[config.mk]
export PLATFORM = asap7
export DESIGN_NAME = cntr_ext_module
export DESIGN_NICKNAME = d
export VERILOG_FILES = /design/src/rtl/cntr_pkg.sv /design/src/rtl/cntr_presc.sv /design/src/rtl/cntr_ext_module.sv
export SDC_FILE = /design/constraint.sdc
export NUM_CORES = 1
export LEC_CHECK = 0
export BUFFER_PORTS_ARGS = -buffer_cell BUFx2_ASAP7_75t_R
export CAP_MARGIN = 40
export CORE_ASPECT_RATIO = 0.8
export CORE_MARGIN = 1
export CORE_UTILIZATION = 50
export CORNER = BC
export CTS_BUF_LIST = BUFx16f_ASAP7_75t_R
export DETAILED_ROUTE_END_ITERATION = 10
export GPL_ROUTABILITY_DRIVEN = 0
export MAX_ROUTING_LAYER = M5
export PLACE_DENSITY = 0.78
export SLEW_MARGIN = 30
export SYNTH_ARGS = -nofsm -noshare
export SYNTH_HDL_FRONTEND = slang
export SYNTH_HIERARCHICAL = 1
export SYNTH_MINIMUM_KEEP_SIZE = 0
export SYNTH_SLANG_ARGS = --single-unit
[constraint.sdc]
# times in ps, capacitances in fF
create_clock -name clk_i -period 230 [get_ports clk_i]
set_input_delay 11.5 -clock clk_i [delete_from_list [all_inputs] [get_ports clk_i]]
set_output_delay 11.5 -clock clk_i [all_outputs]
set_load 0.5 [all_outputs]
[src/rtl/cntr_pkg.sv]
// Shared types and helpers for the I2S RX counters.
package cntr_pkg;

   typedef enum logic {CNT_DOWN = 1'b0, CNT_UP = 1'b1} cnt_dir_t;
   typedef enum logic {CNT_WRAP = 1'b0, CNT_SAT = 1'b1} cnt_mode_t;

   // Widest counter any I2S block feeds into the shared boundary compare.
   localparam int unsigned CNT_MAX_W = 32;

   // Boundary test: up-counting is at or past mod, down-counting is at zero.
   function automatic logic at_boundary(input cnt_dir_t               dir,
                                        input logic [CNT_MAX_W-1:0]   cnt,
                                        input logic [CNT_MAX_W-1:0]   mod);
      logic hit;
      if (dir == CNT_UP) hit = (cnt >= mod);
      else               hit = (cnt == '0);
      return hit;
   endfunction

endpackage

[src/rtl/cntr_presc.sv]
// Clock-enable prescaler: emits one tick every presc_i+1 enabled cycles.
module cntr_presc
   import cntr_pkg::*;
#(
   parameter int unsigned PRE_RES = 4
) (
   input  logic               clk_i,
   input  logic               rst_i,
   input  logic               en_i,
   input  logic               clr_i,
   input  logic [PRE_RES-1:0] presc_i,
   output logic               tick_o
);

   logic [PRE_RES-1:0] pcnt_q;
   logic [PRE_RES-1:0] pcnt_d;
   logic               period_done;

   // >= rather than == so lowering presc_i mid-period ticks on the next enabled cycle.
   assign period_done = (pcnt_q >= presc_i);
   assign tick_o      = en_i & ~clr_i & period_done;

   // Next prescaler count: clear on load, hold while disabled.
   always_comb begin
      pcnt_d = pcnt_q;
      if (clr_i) begin
         pcnt_d = '0;
      end else if (en_i) begin
         if (period_done) pcnt_d = '0;
         else             pcnt_d = pcnt_q + PRE_RES'(1);
      end
   end

   // Prescaler count register with synchronous reset.
   always_ff @(posedge clk_i) begin
      if (rst_i) pcnt_q <= '0;
      else       pcnt_q <= pcnt_d;
   end

endmodule

[src/rtl/cntr_ext_module.sv]
// Programmable-modulo up/down counter with prescaler, load, wrap/saturate and terminal count.
module cntr_ext_module
   import cntr_pkg::*;
#(
   parameter int unsigned CNT_RES = 5,
   parameter int unsigned PRE_RES = 4
) (
   input  logic               clk_i,
   input  logic               rst_i,
   input  logic               en_i,
   input  logic [PRE_RES-1:0] presc_i,
   input  logic [CNT_RES-1:0] mod_i,
   input  logic               dir_i,
   input  logic               sat_i,
   input  logic               ld_i,
   input  logic [CNT_RES-1:0] ld_val_i,
   output logic [CNT_RES-1:0] cnt_o,
   output logic               tc_o,
   output logic               sat_o
);

   cnt_dir_t           dir;
   cnt_mode_t          mode;
   logic               tick;
   logic               at_bnd;
   logic [CNT_RES-1:0] cnt_q;
   logic [CNT_RES-1:0] cnt_d;
   logic [CNT_RES-1:0] cnt_tick;
   logic [CNT_RES-1:0] ld_clamp;
   logic               tc_q;
   logic               tc_d;

   assign dir  = cnt_dir_t'(dir_i);
   assign mode = cnt_mode_t'(sat_i);

   // Prescaler restarts its period whenever a load is taken.
   cntr_presc #(
      .PRE_RES (PRE_RES)
   ) u_presc (
      .clk_i   (clk_i),
      .rst_i   (rst_i),
      .en_i    (en_i),
      .clr_i   (ld_i),
      .presc_i (presc_i),
      .tick_o  (tick)
   );

   assign at_bnd   = at_boundary(dir, CNT_MAX_W'(cnt_q), CNT_MAX_W'(mod_i));
   assign ld_clamp = (ld_val_i > mod_i) ? mod_i : ld_val_i;

   // Value the counter takes on a tick; up-clamp also covers cnt above a shrunk mod_i.
   always_comb begin
      cnt_tick = cnt_q;
      if (dir == CNT_UP) begin
         if (cnt_q < mod_i)        cnt_tick = cnt_q + CNT_RES'(1);
         else if (mode == CNT_SAT) cnt_tick = mod_i;
         else                      cnt_tick = '0;
      end else begin
         if (cnt_q != '0)          cnt_tick = cnt_q - CNT_RES'(1);
         else if (mode == CNT_SAT) cnt_tick = '0;
         else                      cnt_tick = mod_i;
      end
   end

   // Next state: load beats tick beats hold; tc pulses only on boundary ticks.
   always_comb begin
      cnt_d = cnt_q;
      tc_d  = 1'b0;
      if (ld_i) begin
         cnt_d = ld_clamp;
      end else if (tick) begin
         cnt_d = cnt_tick;
         tc_d  = at_bnd;
      end
   end

   // Counter and terminal-count registers; reset overrides load and tick.
   always_ff @(posedge clk_i) begin
      if (rst_i) begin
         cnt_q <= '0;
         tc_q  <= 1'b0;
      end else begin
         cnt_q <= cnt_d;
         tc_q  <= tc_d;
      end
   end

   assign cnt_o = cnt_q;
   assign tc_o  = tc_q;
   assign sat_o = sat_i & at_bnd;

endmodule

======== Word level (Yosys, flattened, before mapping) ========
Index checks and enable logic that the tools add are counted.
cells by class
  equality and inequality tests ........... 0
  shift operators ......................... 0
  $mul .................................... 0
  order comparisons ....................... 4
  reductions and logical operators ........ 5
  muxes and demuxes ....................... 10
  divide/modulo/power cells ............... 0
  bitwise logic cells ..................... 5
  $add $sub $neg .......................... 3
operator list
  cell                   number
  $mux W5                8
  $add A5 B1 Y5 const B  1
  $ge A5 B5 Y1           1
  $gt A5 B5 Y1           1
  $logic_not A5 Y1       1
  $lt A5 B5 Y1           1
  $reduce_bool A5 Y1     1
  $sub A5 B1 Y5 const B  1
  $add A4 B1 Y4 const B  1
  $ge A4 B4 Y1           1
  $mux W4                1
  $and A1 B1 Y1          3
  $reduce_or A3 Y1       1
  $not A1 Y1             2
  $reduce_bool A2 Y1     1
  $reduce_or A2 Y1       1
  $mux W1                1
word-level totals
  memory bits (writable) .................. 0
  latch bits .............................. 0
  register bits ........................... 10
  memories kept ........................... 0
  ROM bits ................................ 0

======== Depth between registers and ports, before layout ========
Gate-level depths: netlist of the first run.
  depth after elaboration ................. 5
  depth in mapped cells ................... 8
  depth with buffers taken out ............ 8

======== Hierarchy ========
The synthesis of the first run kept the hierarchy.
by module, submodules not included
  module           times used  cells an instance  area an instance (um2)
  cntr_ext_module  1           125                13.268
  cntr_presc       1           26                 3.485

======== Worst setup path after synthesis of the first run ========
Ideal clock, no wire load.
  path type ............................... reg-to-reg
  start point ............................. reg u_presc.pcnt_q[0]
  end point ............................... reg cnt_q[2], in the netlist cnt_o[2]
  cell stages (with the launch flop) ...... 9
  buffers on the path ..................... 0
  setup slack ............................. 2.0 ps
  clock period less this slack ............ 228.0 ps
  data arrival time ....................... 213.8 ps
  data required time ...................... 215.8 ps
  cell sequence ........................... DFFHQNx1 > OA211x2 > OR4x1 > AO21x2 > NOR2x1 > NOR2x1 > AO21x1 > OR3x1 > OAI22x1
on the way
  longest elaborated chain between the ends .. 3
ends and longest elaborated chain
  item                          line                   RTL
  from (decl)                   cntr_presc.sv:15       logic [PRE_RES-1:0] pcnt_q;
  from (signal assigned)        cntr_presc.sv:37       else pcnt_q <= pcnt_d;
  $ge A4 B4 Y1                  cntr_presc.sv:20       assign period_done = (pcnt_q >= presc_i);
  $and A1 B1 Y1                 cntr_presc.sv:21       assign tick_o = en_i & ~clr_i & period_done;
  named net tick                cntr_ext_module.sv:24  logic tick;
  $reduce_bool A2 Y1 (no line)  --
  to (signal assigned)          cntr_ext_module.sv:83  cnt_q <= cnt_d;
  to (decl)                     cntr_ext_module.sv:26  logic [CNT_RES-1:0] cnt_q;
The timed path passes the listed nets, and every way through them passes these cells.
A chain may end at the register's enable or synchronous reset.

======== Worst setup path in the final report of the first run ========
  start point ............................. reg u_presc.pcnt_q[2]
  end point ............................... reg cnt_q[2], in the netlist cnt_o[2]
The elaborated chain is that of the path after synthesis.

==> out/summary.json, run 1 <==
{
  "status": {
    "run_status": "finished, final reports clean"
  },
  "power_and_ir_drop": {
    "power.leakage_nw": 13.3,
    "ir_worst_vdd_mv": 5.98,
    "design_power_total_mw": 0.347,
    "cellPowerDensity_nw_per_um2": 16600
  },
  "yosys": {
    "yosysTopAreaCellShare_pct": 17.4,
    "synth_register_bits": 10,
    "synthTopCellsByArea": "DFFHQNx1_ASAP7_75t_R, AO21x1_ASAP7_75t_R, OA211x2_ASAP7_75t_R, INVx1_ASAP7_75t_R, XNOR2x2_ASAP7_75t_R",
    "yosysTopAreaCell": "DFFHQNx1_ASAP7_75t_R",
    "synth-async-reset-ratio_pct": 0,
    "syn-num-nets": 171,
    "ys_warn_count": 33,
    "synth_top_flop_cell": "DFFHQNx1_ASAP7_75t_R",
    "syn_inst": 151,
    "yosysSeqAreaShare_pct": 17.4,
    "synth.avg_cell_area_um2": 0.111,
    "syn-cell-area_um2": 16.8,
    "post_synth_num_cell_types": 34
  },
  "drt": {
    "detailroute.wirelength.m3_um": 190,
    "first_pass_detailed_route_iteration_total": 3,
    "vias_per_cell": 7.07,
    "mean_routed_wirelength_per_cell_um": 1.80,
    "drc_errors": 0,
    "routedLengthm2_um": 150,
    "detail_route.wirelength_um": 395,
    "final_antenna_net_count": 0,
    "num_vias": 1548,
    "route.m4.wl_um": 39,
    "drtIter0Drc": 74
  },
  "critical_path": {
    "path_class": "register to register",
    "cp.required_ps": 246,
    "data_arrival_at_the_endpoint_of_the_critical_path_ps": 240,
    "worst_path_largest_cell_delay_ps": 42,
    "depth_of_the_worst_register_to_register_path": 8,
    "timing.critical_path.to_type": "register",
    "worst_setup_path_start_kind": "register",
    "cpLargestDelayFamily": "simple AND/OR/NAND/NOR gates",
    "cpMaxStageDelayCell": "DFFHQNx1_ASAP7_75t_R",
    "cell_by_cell_listing_of_the_critical_path": "XNOR2x2, OR4x1, AO21x2, NOR2x2, NOR2x1, AO21x1, OR3x1, OAI22x1",
    "worst-path-stages": 8,
    "critical_path_peak_fanout": 7,
    "path_buf_inv": 0
  },
  "timing": {
    "skew_ps": 1.04,
    "hold_viol_final": 0,
    "tightest_slew_ps": 46.2,
    "report.final.slew_viol_count": 0,
    "grt_setup_unrepaired": "false",
    "period_needed_ps": 225,
    "timing.setup.tns_ps": 0,
    "finalCritPeriodShare_pct": 97.6,
    "final-setup-viol-count": 0,
    "timing.final.ws_setup_ps": 5.45,
    "max_clk_rate_mhz": 4450,
    "final.hold.worst_slack_ps": 11.0,
    "slew_headroom_pct": 85.6
  },
  "hold_path": {
    "worst_hold_path_type": "input pin to register",
    "hold_depth": 3
  },
  "placed_design": {
    "io_buffer_count": 26,
    "postPlaceCellArea_um2": 19.7,
    "placedCellCount": 214,
    "place_worst_setup_slack_ps": 1.49,
    "post-dp-hpwl_um": 320
  },
  "finish": {
    "mostFrequentLayoutCells": "BUFx2_ASAP7_75t_R, INVx1_ASAP7_75t_R, AO21x1_ASAP7_75t_R",
    "layout.cells.non_filler": 219,
    "nNetsFinal": 204,
    "synthToLayoutAreaGrowth_pct": 24.8,
    "insertedDiodeCount": 0,
    "fillCellCount": 166,
    "final_design_area_no_fill_um2": 20.9,
    "finalCoreUtilization_pct": 66.9,
    "leading_cell_type_in_the_layout_fill_and_taps_excluded": "BUFx2_ASAP7_75t_R",
    "post_route_cells_drive_above_1_share_pct": 45.4
  },
  "die": {
    "placement_rows": 18,
    "die_x_um": 8.47,
    "die-area_um2": 60.8,
    "io-pin-count": 27,
    "floorplan.die.height_um": 7.18,
    "starting_density_pct": 53.6,
    "core_region_area_um2": 31.2
  },
  "global_route": {
    "grt_pass1_vias": 1481,
    "grt_util_all_layers_pct": 11.1,
    "grt.overflow.total": 0,
    "grt_max_degree": 15,
    "grt_pass1_wl_um": 641
  },
  "clock_network": {
    "cts_made_buffers": 3,
    "postCtsHoldBufs": 0,
    "ctsLongestPathBuffers": 2,
    "clkSinkCount": 10,
    "root_buffer": "BUFx16f_ASAP7_75t_R",
    "cts_tree": "built",
    "worstSkewPairLatency_ps": 27,
    "cts-htree-levels": 1,
    "clkTransAtPathRegs_ps": 6
  },
  "flow_run": {
    "maxCapViolations": 0
  }
}
-- Yosys cell counts, types with 2 or more instances --
master and count:
BUFx2_ASAP7_75t_R 5, AO221x1_ASAP7_75t_R 2, INVx1_ASAP7_75t_R 19, NOR2x1_ASAP7_75t_R 6, DFFHQNx1_ASAP7_75t_R 10, AND3x1_ASAP7_75t_R 8, XNOR2x2_ASAP7_75t_R 5, OAI21x1_ASAP7_75t_R 4
OR2x2_ASAP7_75t_R 4, AO21x1_ASAP7_75t_R 19, AND4x1_ASAP7_75t_R 3, BUFx6f_ASAP7_75t_R 2, NAND2x1_ASAP7_75t_R 8, OR3x1_ASAP7_75t_R 8, AND2x2_ASAP7_75t_R 7, OR4x1_ASAP7_75t_R 3
AOI21x1_ASAP7_75t_R 2, AND4x2_ASAP7_75t_R 2, MAJx2_ASAP7_75t_R 2, NAND3x1_ASAP7_75t_R 2, AO32x1_ASAP7_75t_R 4, OA211x2_ASAP7_75t_R 9, OA21x2_ASAP7_75t_R 6
-- flip-flops by register name, summed over array words and instances (netlist names) --
name,count
cnt_o,5
u_presc/pcnt_q,4
tc_o,1
-- power breakdown --
part	total [mW]	internal, mW	switching [mW]
clock	0.156	0.120	0.0358
combinational	0.115	0.0585	0.0560
sequential	0.0771	0.0719	0.00519
-- worst register-to-register path, delay by kind of cell, from the launching register on --
family,cells,stage delay [ps]
AO/OA/AOI/OAI,3,58
XOR/XNOR,1,28
flip-flops,1,42
AND/OR/NAND/NOR,4,86
-- area by class of cell --
type / count / area, um^2 / share of cell area (%)
clock inverters: 1 / 0.0583 / 0.279
repair buffers: 35 / 2.68 / 12.8
flip-flops and latches: 10 / 2.92 / 13.9
multi-input cells: 115 / 12.4 / 59.3
inverters: 19 / 0.831 / 3.97
well taps: 36 / 1.05 / 5.02
clock buffers: 3 / 0.962 / 4.60
-- repair_timing --
action,CTS,global route
resized for setup,1,0
setup buffers,1,0
setup endpoints to repair,2,0
-- layer usage --
layer | global-route usage (%) | vias to the layer above | part of all wire, %
M1 | - | 613 | -
M5 | 2.82 | 0 | 3.8
M6 | - | 0 | 0
M3 | 16.9 | 103 | 48
M4 | 2.45 | 19 | 9.9
M2 | 19.4 | 813 | 38
M7 | - | - | 0
-- worst paths after layout --
kind                                                  endpoint                      startpoint  slack (ps)
worst min-delay path            u_presc/pcnt_q[0]$_SDFFE_PP0P_                            en_i          11
worst max register to register           cnt_o[2]$_SDFFE_PP0P_  u_presc/pcnt_q[2]$_SDFFE_PP0P_           5
worst max-delay path                     cnt_o[2]$_SDFFE_PP0P_  u_presc/pcnt_q[2]$_SDFFE_PP0P_           5
worst min register to register  u_presc/pcnt_q[1]$_SDFFE_PP0P_  u_presc/pcnt_q[0]$_SDFFE_PP0P_          62
-- logic make-up after synthesis --
kind of cell	share of synthesized area [%]
AO/OA/AOI/OAI	37.4
XOR/XNOR	5.74
adder cells (fa/ha/maj)	1.57
buffers and inverters	8.88
flip-flops	17.4
AND/OR/NAND/NOR	29.0
No activity file was read; power rests on OpenSTA's default activity.
==> run 2: changes to the inputs <==
Clock period 230 ps to 190 ps, I/O delays scaled along.
==> out/summary.json, run 2 (synthesized netlist as in run 1, its figures left out) <==
{
  "die": {
    "die-area": {"value": 60.8, "unit": "um^2", "change": "unchanged"},
    "floorplan.die.height": {"value": 7.18, "unit": "um", "change": "unchanged"},
    "die_x": {"value": 8.47, "unit": "um", "change": "unchanged"},
    "core_region_area": {"value": 31.2, "unit": "um^2", "change": "unchanged"},
    "placement_rows": {"value": 18, "change": "unchanged"},
    "io-pin-count": {"value": 27, "change": "unchanged"},
    "starting_density": {"value": 53.6, "unit": "%", "change": "unchanged"}
  },
  "drt": {
    "drc_errors": {"value": 0, "change": "unchanged"},
    "detail_route.wirelength": {"value": 436, "unit": "um", "change": "+10%"},
    "final_antenna_net_count": {"value": 0, "change": "unchanged"},
    "first_pass_detailed_route_iteration_total": {"value": 4, "change": "+1"},
    "vias_per_cell": {"value": 6.92, "change": "-2.1%"},
    "mean_routed_wirelength_per_cell": {"value": 1.83, "unit": "um", "change": "+1.6%"},
    "drtIter0Drc": {"value": 33, "change": "-55%"},
    "num_vias": {"value": 1647, "change": "+6.4%"}
  },
  "global_route": {
    "grt.overflow.total": {"value": 0, "change": "unchanged"},
    "grt_pass1_wl": {"value": 705, "unit": "um", "change": "+10%"},
    "grt_max_degree": {"value": 14, "change": "-1"},
    "grt_pass1_vias": {"value": 1604, "change": "+8.3%"},
    "grt_util_all_layers": {"value": 12.4, "unit": "%", "change": "+1.3 points"}
  },
  "critical_path": {
    "timing.critical_path.to_type": "register",
    "worst_setup_path_start_kind": "register",
    "depth_of_the_worst_register_to_register_path": {"value": 8, "change": "unchanged"},
    "critical_path_peak_fanout": {"value": 4, "change": "-3"},
    "r2r-start": "u_presc/pcnt_q[3]$_SDFFE_PP0P_",
    "rr_endpoint": "cnt_o[4]$_SDFFE_PP0P_",
    "path_class": "register to register",
    "data_arrival_at_the_endpoint_of_the_critical_path": {"value": 230, "unit": "ps", "change": "-10 ps"},
    "cp.required": {"value": 208, "unit": "ps", "change": "-38 ps"},
    "reg2reg_setup_slack": {"value": -22, "unit": "ps", "change": "-28 ps"}
  },
  "clock_network": {
    "cts_tree": "built",
    "cts-htree-levels": {"value": 1, "change": "unchanged"},
    "cts_made_buffers": {"value": 3, "change": "unchanged"},
    "worstSkewPairLatency": {"value": 28, "unit": "ps", "change": "about the same"},
    "clkTransAtPathRegs": {"value": 7, "unit": "ps", "change": "about the same"},
    "postCtsHoldBufs": {"value": 0, "change": "unchanged"},
    "clkSinkCount": {"value": 10, "change": "unchanged"},
    "root_buffer": "BUFx16f_ASAP7_75t_R",
    "ctsLongestPathBuffers": {"value": 2, "change": "unchanged"}
  },
  "hold_path": {
    "hold_depth": {"value": 3, "change": "unchanged"},
    "hold_path.startpoint": "mod_i[2]",
    "hold_endpoint": "cnt_o[2]$_SDFFE_PP0P_",
    "worst_hold_path_type": "input pin to register"
  },
  "finish": {
    "post_route_cells_drive_above_1_share": {"value": 52.5, "unit": "%", "change": "+7.1 points"},
    "largest_reg_flops": {"value": 5, "change": "unchanged"},
    "nNetsFinal": {"value": 223, "change": "+9.3%"},
    "leading_cell_type_in_the_layout_fill_and_taps_excluded": "BUFx3_ASAP7_75t_R",
    "insertedDiodeCount": {"value": 0, "change": "unchanged"},
    "mostFrequentLayoutCells": "BUFx3_ASAP7_75t_R, BUFx2_ASAP7_75t_R, INVx1_ASAP7_75t_R, AO21x1_ASAP7_75t_R, DFFHQNx1_ASAP7_75t_R",
    "synthToLayoutAreaGrowth_pct": 37.0,
    "layout.cells.non_filler": {"value": 238, "change": "+8.7%"}
  },
  "placed_design": {
    "post-dp-hpwl": {"value": 345, "unit": "um", "change": "+7.9%"},
    "io_buffer_count": {"value": 26, "change": "unchanged"},
    "placedCellCount": {"value": 228, "change": "+6.5%"}
  },
  "power_and_ir_drop": {
    "ir_worst_vdd": {"value": 5.39, "unit": "mV", "change": "-9.9%"},
    "p_comb_share": {"value": 36.9, "unit": "%", "change": "+3.9 points"},
    "clockPowerShare": {"value": 42.7, "unit": "%", "change": "-2.1 points"},
    "cellPowerDensity": {"value": 19600, "unit": "nW/um^2", "change": "+18%"},
    "internal_power": {"value": 0.323, "unit": "mW", "change": "+29%"},
    "seqPwrFrac": {"value": 20.4, "unit": "%", "change": "-1.8 points"},
    "power.leakage": {"value": 15.7, "unit": "nW", "change": "+18%"},
    "netSwitchingPower": {"value": 0.128, "unit": "mW", "change": "+32%"},
    "power.share.switching": {"value": 28.4, "unit": "%", "change": "+0.45 points"}
  },
  "timing": {
    "final.hold.worst_slack": {"value": 7.93, "unit": "ps", "change": "-3.06 ps"},
    "skew": {"value": 1.45, "unit": "ps", "change": "+0.411 ps"},
    "hold_viol_final": {"value": 0, "change": "unchanged"},
    "grt_setup_unrepaired": "true",
    "final-setup-viol-count": {"value": 6, "change": "+6"},
    "period_needed": {"value": 212, "unit": "ps", "change": "-12.5 ps"},
    "tightest_slew": {"value": 40.0, "unit": "ps", "change": "-6.14 ps"},
    "timing.setup.tns": {"value": -91.8, "unit": "ps", "change": "-91.8 ps"},
    "report.final.slew_viol_count": {"value": 0, "change": "unchanged"},
    "timing.final.ws_setup": {"value": -22.1, "unit": "ps", "change": "-27.5 ps"},
    "finalCritPeriodShare": {"value": 112, "unit": "%", "change": "+14 points"},
    "slew_headroom": {"value": 87.5, "unit": "%", "change": "+1.9 points"},
    "max_clk_rate": {"value": 4710, "unit": "MHz", "change": "+5.9%"}
  },
  "status": {
    "run_status": "finished with violations",
    "violations": "negative setup slack"
  },
  "flow_run": {
    "maxCapViolations": {"value": 0, "change": "unchanged"}
  }
}
run 2: area by class of cell:
cell class / instances / area [um^2]
multi-input cells: 115 / 12.7
flip-flops and latches: 10 / 2.92
inverters: 19 / 0.831
fillers: 160 / 8.28
well taps: 36 / 1.05
repair buffers: 54 / 4.48
clock inverters: 1 / 0.0583
clock buffers: 3 / 0.962
run 2: metal layers:
| metal | up-vias | track usage, % | wire length, um |
|---|---|---|---|
| M7 | - | - | 0 |
| M6 | 0 | - | 0 |
| M5 | 0 | 4.37 | 20 |
| M4 | 18 | 1.96 | 44 |
| M3 | 116 | 20.1 | 219 |
| M2 | 862 | 19.9 | 152 |
| M1 | 651 | - | - |
run 2: how the worst max path moves through the flow:
stage	startpoint	endpoint	slack (ps)	cells after the start
after detailed placement	u_presc/pcnt_q[3]$_SDFFE_PP0P_	cnt_o[2]$_SDFFE_PP0P_	-20	8
after CTS	cnt_o[1]$_SDFFE_PP0P_	sat_o	-22	8
after global placement	u_presc/pcnt_q[3]$_SDFFE_PP0P_	cnt_o[4]$_SDFFE_PP0P_	-16	8
final	u_presc/pcnt_q[3]$_SDFFE_PP0P_	cnt_o[4]$_SDFFE_PP0P_	-22	8
after global routing	u_presc/pcnt_q[3]$_SDFFE_PP0P_	cnt_o[4]$_SDFFE_PP0P_	-25	8
after floorplan	u_presc/pcnt_q[0]$_SDFFE_PP0P_	cnt_o[4]$_SDFFE_PP0P_	-30	8
run 2: critical path, stage by stage, from the launching register on:
cell                  delay [ps]
DFFHQNx1_ASAP7_75t_R          40
XNOR2x2_ASAP7_75t_R           27
OR4x1_ASAP7_75t_R             29
AO21x2_ASAP7_75t_R            22
NOR2x2_ASAP7_75t_R            14
AO21x1_ASAP7_75t_R            21
AND3x1_ASAP7_75t_R            19
OA21x2_ASAP7_75t_R            16
OA21x2_ASAP7_75t_R            15
run 2: through the flow:
step | setup slack [ps] | total power [mW] | area [um^2] | util (%)
floorplan | -30.4 | 0.201 | 16.8 | -
global placement | -15.6 | 0.243 | 21.1 | 67.5
detailed placement | -19.6 | 0.246 | 21.1 | 67.5
CTS | -21.5 | 0.450 | 22.9 | 73.3
global route | -24.7 | 0.460 | 22.9 | 73.5
finish | -22.1 | 0.451 | 22.9 | 73.5
run 2: repair_timing:
action                                  in CTS  in global routing
pin swaps                                    7                 11
endpoints found under the setup margin       6                  7
gates resized for setup                      6                  1
gates cloned                                 0                  0
setup buffers                                6                  2
run 2: power by group through the flow:
stage	clock network (mW)	logic, mW	registers [mW]
4_1_cts	0.193	0.165	0.0919
3_3_place_gp	0	0.149	0.0935
5_1_grt	0.196	0.172	0.0922
6_report	0.193	0.166	0.0920
3_5_place_dp	0	0.152	0.0936
2_1_floorplan	0	0.108	0.0923
==> run 3: changes to the inputs <==
==> constraint.sdc (replaced) <==
# times in ps, capacitances in fF
create_clock -name clk_i -period 190 [get_ports clk_i]
set_input_delay 47.5 -clock clk_i [delete_from_list [all_inputs] [get_ports clk_i]]
set_output_delay 47.5 -clock clk_i [all_outputs]
set_load 0.5 [all_outputs]
==> out/summary.json, run 3 (synthesized netlist as in run 1, its figures left out) <==
{
  "timing": {
    "skew": {"value": 1.34, "unit": "ps", "change": "-0.112 ps"},
    "period_needed": {"value": 236, "unit": "ps", "change": "+23.8 ps"},
    "finalCritPeriodShare": {"value": 124, "unit": "%", "change": "+13 points"},
    "max_clk_rate": {"value": 4240, "unit": "MHz", "change": "-10%"},
    "final.hold.worst_slack": {"value": 47.0, "unit": "ps", "change": "+39.0 ps"},
    "slew_headroom": {"value": 89.1, "unit": "%", "change": "+1.6 points"},
    "grt_setup_unrepaired": "true",
    "final-setup-viol-count": {"value": 6, "change": "unchanged"},
    "report.final.slew_viol_count": {"value": 0, "change": "unchanged"},
    "timing.final.ws_setup": {"value": -45.8, "unit": "ps", "change": "-23.8 ps"},
    "tightest_slew": {"value": 34.8, "unit": "ps", "change": "-5.21 ps"},
    "hold_viol_final": {"value": 0, "change": "unchanged"}
  },
  "drt": {
    "mean_routed_wirelength_per_cell": {"value": 1.84, "unit": "um", "change": "+0.51%"},
    "routedLengthm2": {"value": 168, "unit": "um", "change": "+11%"},
    "first_pass_detailed_route_iteration_total": {"value": 4, "change": "unchanged"},
    "route.m4.wl": {"value": 54, "unit": "um", "change": "+23%"},
    "drtIter0Drc": {"value": 21, "change": "-36%"},
    "detailroute.wirelength.m3": {"value": 223, "unit": "um", "change": "+1.8%"},
    "detail_route.wirelength": {"value": 464, "unit": "um", "change": "+6.4%"},
    "vias_per_cell": {"value": 6.96, "change": "+0.58%"},
    "final_antenna_net_count": {"value": 0, "change": "unchanged"},
    "num_vias": {"value": 1754, "change": "+6.5%"},
    "drc_errors": {"value": 0, "change": "unchanged"}
  },
  "placed_design": {
    "post-dp-hpwl": {"value": 368, "unit": "um", "change": "+6.8%"},
    "postPlaceCellArea": {"value": 22.4, "unit": "um^2", "change": "+6.1%"},
    "io_buffer_count": {"value": 26, "change": "unchanged"},
    "placedCellCount": {"value": 242, "change": "+6.1%"}
  },
  "critical_path": {
    "reg2reg_setup_slack": {"value": -21, "unit": "ps", "change": "+2 ps"},
    "worst_setup_path_start_kind": "register",
    "path_class": "register to output port",
    "timing.critical_path.to_type": "output port",
    "critical_path_peak_fanout": {"value": 5, "change": "+1"},
    "data_arrival_at_the_endpoint_of_the_critical_path": {"value": 188, "unit": "ps", "change": "-42 ps"},
    "cp.required": {"value": 143, "unit": "ps", "change": "-65 ps"}
  },
  "power_and_ir_drop": {
    "seqPwrFrac": {"value": 20.1, "unit": "%", "change": "-0.3 points"},
    "p_comb_share": {"value": 37.8, "unit": "%", "change": "+0.9 points"},
    "power.leakage": {"value": 16.2, "unit": "nW", "change": "+3.7%"},
    "clockPowerShare": {"value": 42.2, "unit": "%", "change": "-0.5 points"},
    "power.share.switching": {"value": 28.4, "unit": "%", "change": "+0.040 points"},
    "netSwitchingPower": {"value": 0.130, "unit": "mW", "change": "+1.6%"},
    "cellPowerDensity": {"value": 19100, "unit": "nW/um^2", "change": "-3.0%"},
    "ir_worst_vdd": {"value": 5.79, "unit": "mV", "change": "+7.5%"},
    "design_power_total": {"value": 0.458, "unit": "mW", "change": "+1.5%"},
    "internal_power": {"value": 0.328, "unit": "mW", "change": "+1.4%"}
  },
  "global_route": {
    "grt_util_all_layers": {"value": 13.3, "unit": "%", "change": "+0.85 points"},
    "grt_max_degree": {"value": 10, "change": "-4"},
    "grt_pass1_wl": {"value": 749, "unit": "um", "change": "+6.2%"},
    "grt.overflow.total": {"value": 0, "change": "unchanged"},
    "grt_pass1_vias": {"value": 1654, "change": "+3.1%"}
  },
  "die": {
    "core_region_area": {"value": 31.2, "unit": "um^2", "change": "unchanged"},
    "die_x": {"value": 8.47, "unit": "um", "change": "unchanged"},
    "floorplan.die.height": {"value": 7.18, "unit": "um", "change": "unchanged"},
    "starting_density": {"value": 53.6, "unit": "%", "change": "unchanged"},
    "io-pin-count": {"value": 27, "change": "unchanged"},
    "die-area": {"value": 60.8, "unit": "um^2", "change": "unchanged"},
    "placement_rows": {"value": 18, "change": "unchanged"}
  },
  "finish": {
    "mostFrequentLayoutCells": "BUFx3_ASAP7_75t_R, BUFx2_ASAP7_75t_R, AO21x1_ASAP7_75t_R",
    "largest_reg_flops": {"value": 5, "change": "unchanged"},
    "post_route_cells_drive_above_1_share": {"value": 54.6, "unit": "%", "change": "+2.2 points"},
    "leading_cell_type_in_the_layout_fill_and_taps_excluded": "BUFx3_ASAP7_75t_R",
    "fillCellCount": {"value": 169, "change": "+5.6%"},
    "synthToLayoutAreaGrowth_pct": 43.3,
    "final_design_area_no_fill": {"value": 24.0, "unit": "um^2", "change": "+4.6%"},
    "insertedDiodeCount": {"value": 0, "change": "unchanged"},
    "nNetsFinal": {"value": 237, "change": "+6.3%"},
    "layout.cells.non_filler": {"value": 252, "change": "+5.9%"}
  },
  "flow_run": {
    "maxCapViolations": {"value": 0, "change": "unchanged"}
  },
  "status": {
    "run_status": "finished with violations",
    "violations": "negative setup slack"
  },
  "clock_network": {
    "ctsLongestPathBuffers": {"value": 2, "change": "unchanged"},
    "worstSkewPairLatency": {"value": 28, "unit": "ps", "change": "about the same"},
    "cts_tree": "built",
    "postCtsHoldBufs": {"value": 0, "change": "unchanged"},
    "cts_made_buffers": {"value": 3, "change": "unchanged"},
    "cts-htree-levels": {"value": 1, "change": "unchanged"},
    "clkTransAtPathRegs": {"value": 7, "unit": "ps", "change": "about the same"},
    "root_buffer": "BUFx16f_ASAP7_75t_R",
    "clkSinkCount": {"value": 10, "change": "unchanged"}
  },
  "hold_path": {
    "worst_hold_path_type": "input pin to register"
  }
}
-- run 3: layout make-up --
type                            count  area (um^2)  area share (%)
Timing Repair Buffer               68         5.70            23.8
Tap cell                           36         1.05            4.37
Sequential cell                    10         2.92            12.2
Inverter                           19        0.846            3.52
Multi-Input combinational cell    115         12.5            51.9
Clock inverter                      1       0.0583           0.243
Clock buffer                        3        0.962            4.01
-- run 3: final timing paths --
path	start	to	cells after the start
worst min-delay path	en_i	u_presc/pcnt_q[0]$_SDFFE_PP0P_	3
worst max register to register	u_presc/pcnt_q[3]$_SDFFE_PP0P_	cnt_o[4]$_SDFFE_PP0P_	8
worst max-delay path	cnt_o[2]$_SDFFE_PP0P_	sat_o	7
worst min register to register	u_presc/pcnt_q[0]$_SDFFE_PP0P_	u_presc/pcnt_q[1]$_SDFFE_PP0P_	3
-- run 3: stage by stage --
step	utilization (%)	setup slack [ps]	TNS, ps
2_1_floorplan	-	-30.4	-137
3_3_place_gp	71.6	-35.9	-177
3_5_place_dp	71.6	-41.4	-204
4_1_cts	76.8	-43.3	-104
5_1_grt	76.8	-49.1	-131
6_report	76.8	-45.8	-112
-- run 3: worst max-delay path: stages (launching register included) --
cell	delay, ps
DFFHQNx1_ASAP7_75t_R	47
BUFx3_ASAP7_75t_R	18
AND3x1_ASAP7_75t_R	21
AND3x1_ASAP7_75t_R	23
NAND2x1_ASAP7_75t_R	11
NAND2x1_ASAP7_75t_R	11
AND2x2_ASAP7_75t_R	16
BUFx3_ASAP7_75t_R	11
-- run 3: timing repair --
item,4_1_cts,5_1_grt
pin swaps,8,7
setup endpoints to repair,6,6
gates resized for setup,2,1
setup buffers,6,1
-- run 3: per-layer routing --
| layer | part of all wire [%] | vias up | GRT usage [%] |
|---|---|---|---|
| M6 | 0 | 0 | - |
| M7 | 0 | - | - |
| M5 | 3.7 | 0 | 4.00 |
| M2 | 36 | 940 | 22.6 |
| M4 | 12 | 18 | 2.31 |
| M3 | 48 | 117 | 20.6 |
| M1 | - | 679 | - |
-- run 3: power groups by stage --
| stage | Sequential [mW] | Combinational [mW] | Clock (mW) |
|---|---|---|---|
| finish | 0.0918 | 0.173 | 0.193 |
| global route | 0.0921 | 0.178 | 0.197 |
| CTS | 0.0916 | 0.173 | 0.192 |
| detailed placement | 0.0936 | 0.162 | 0 |
| global placement | 0.0933 | 0.160 | 0 |
| floorplan | 0.0923 | 0.108 | 0 |
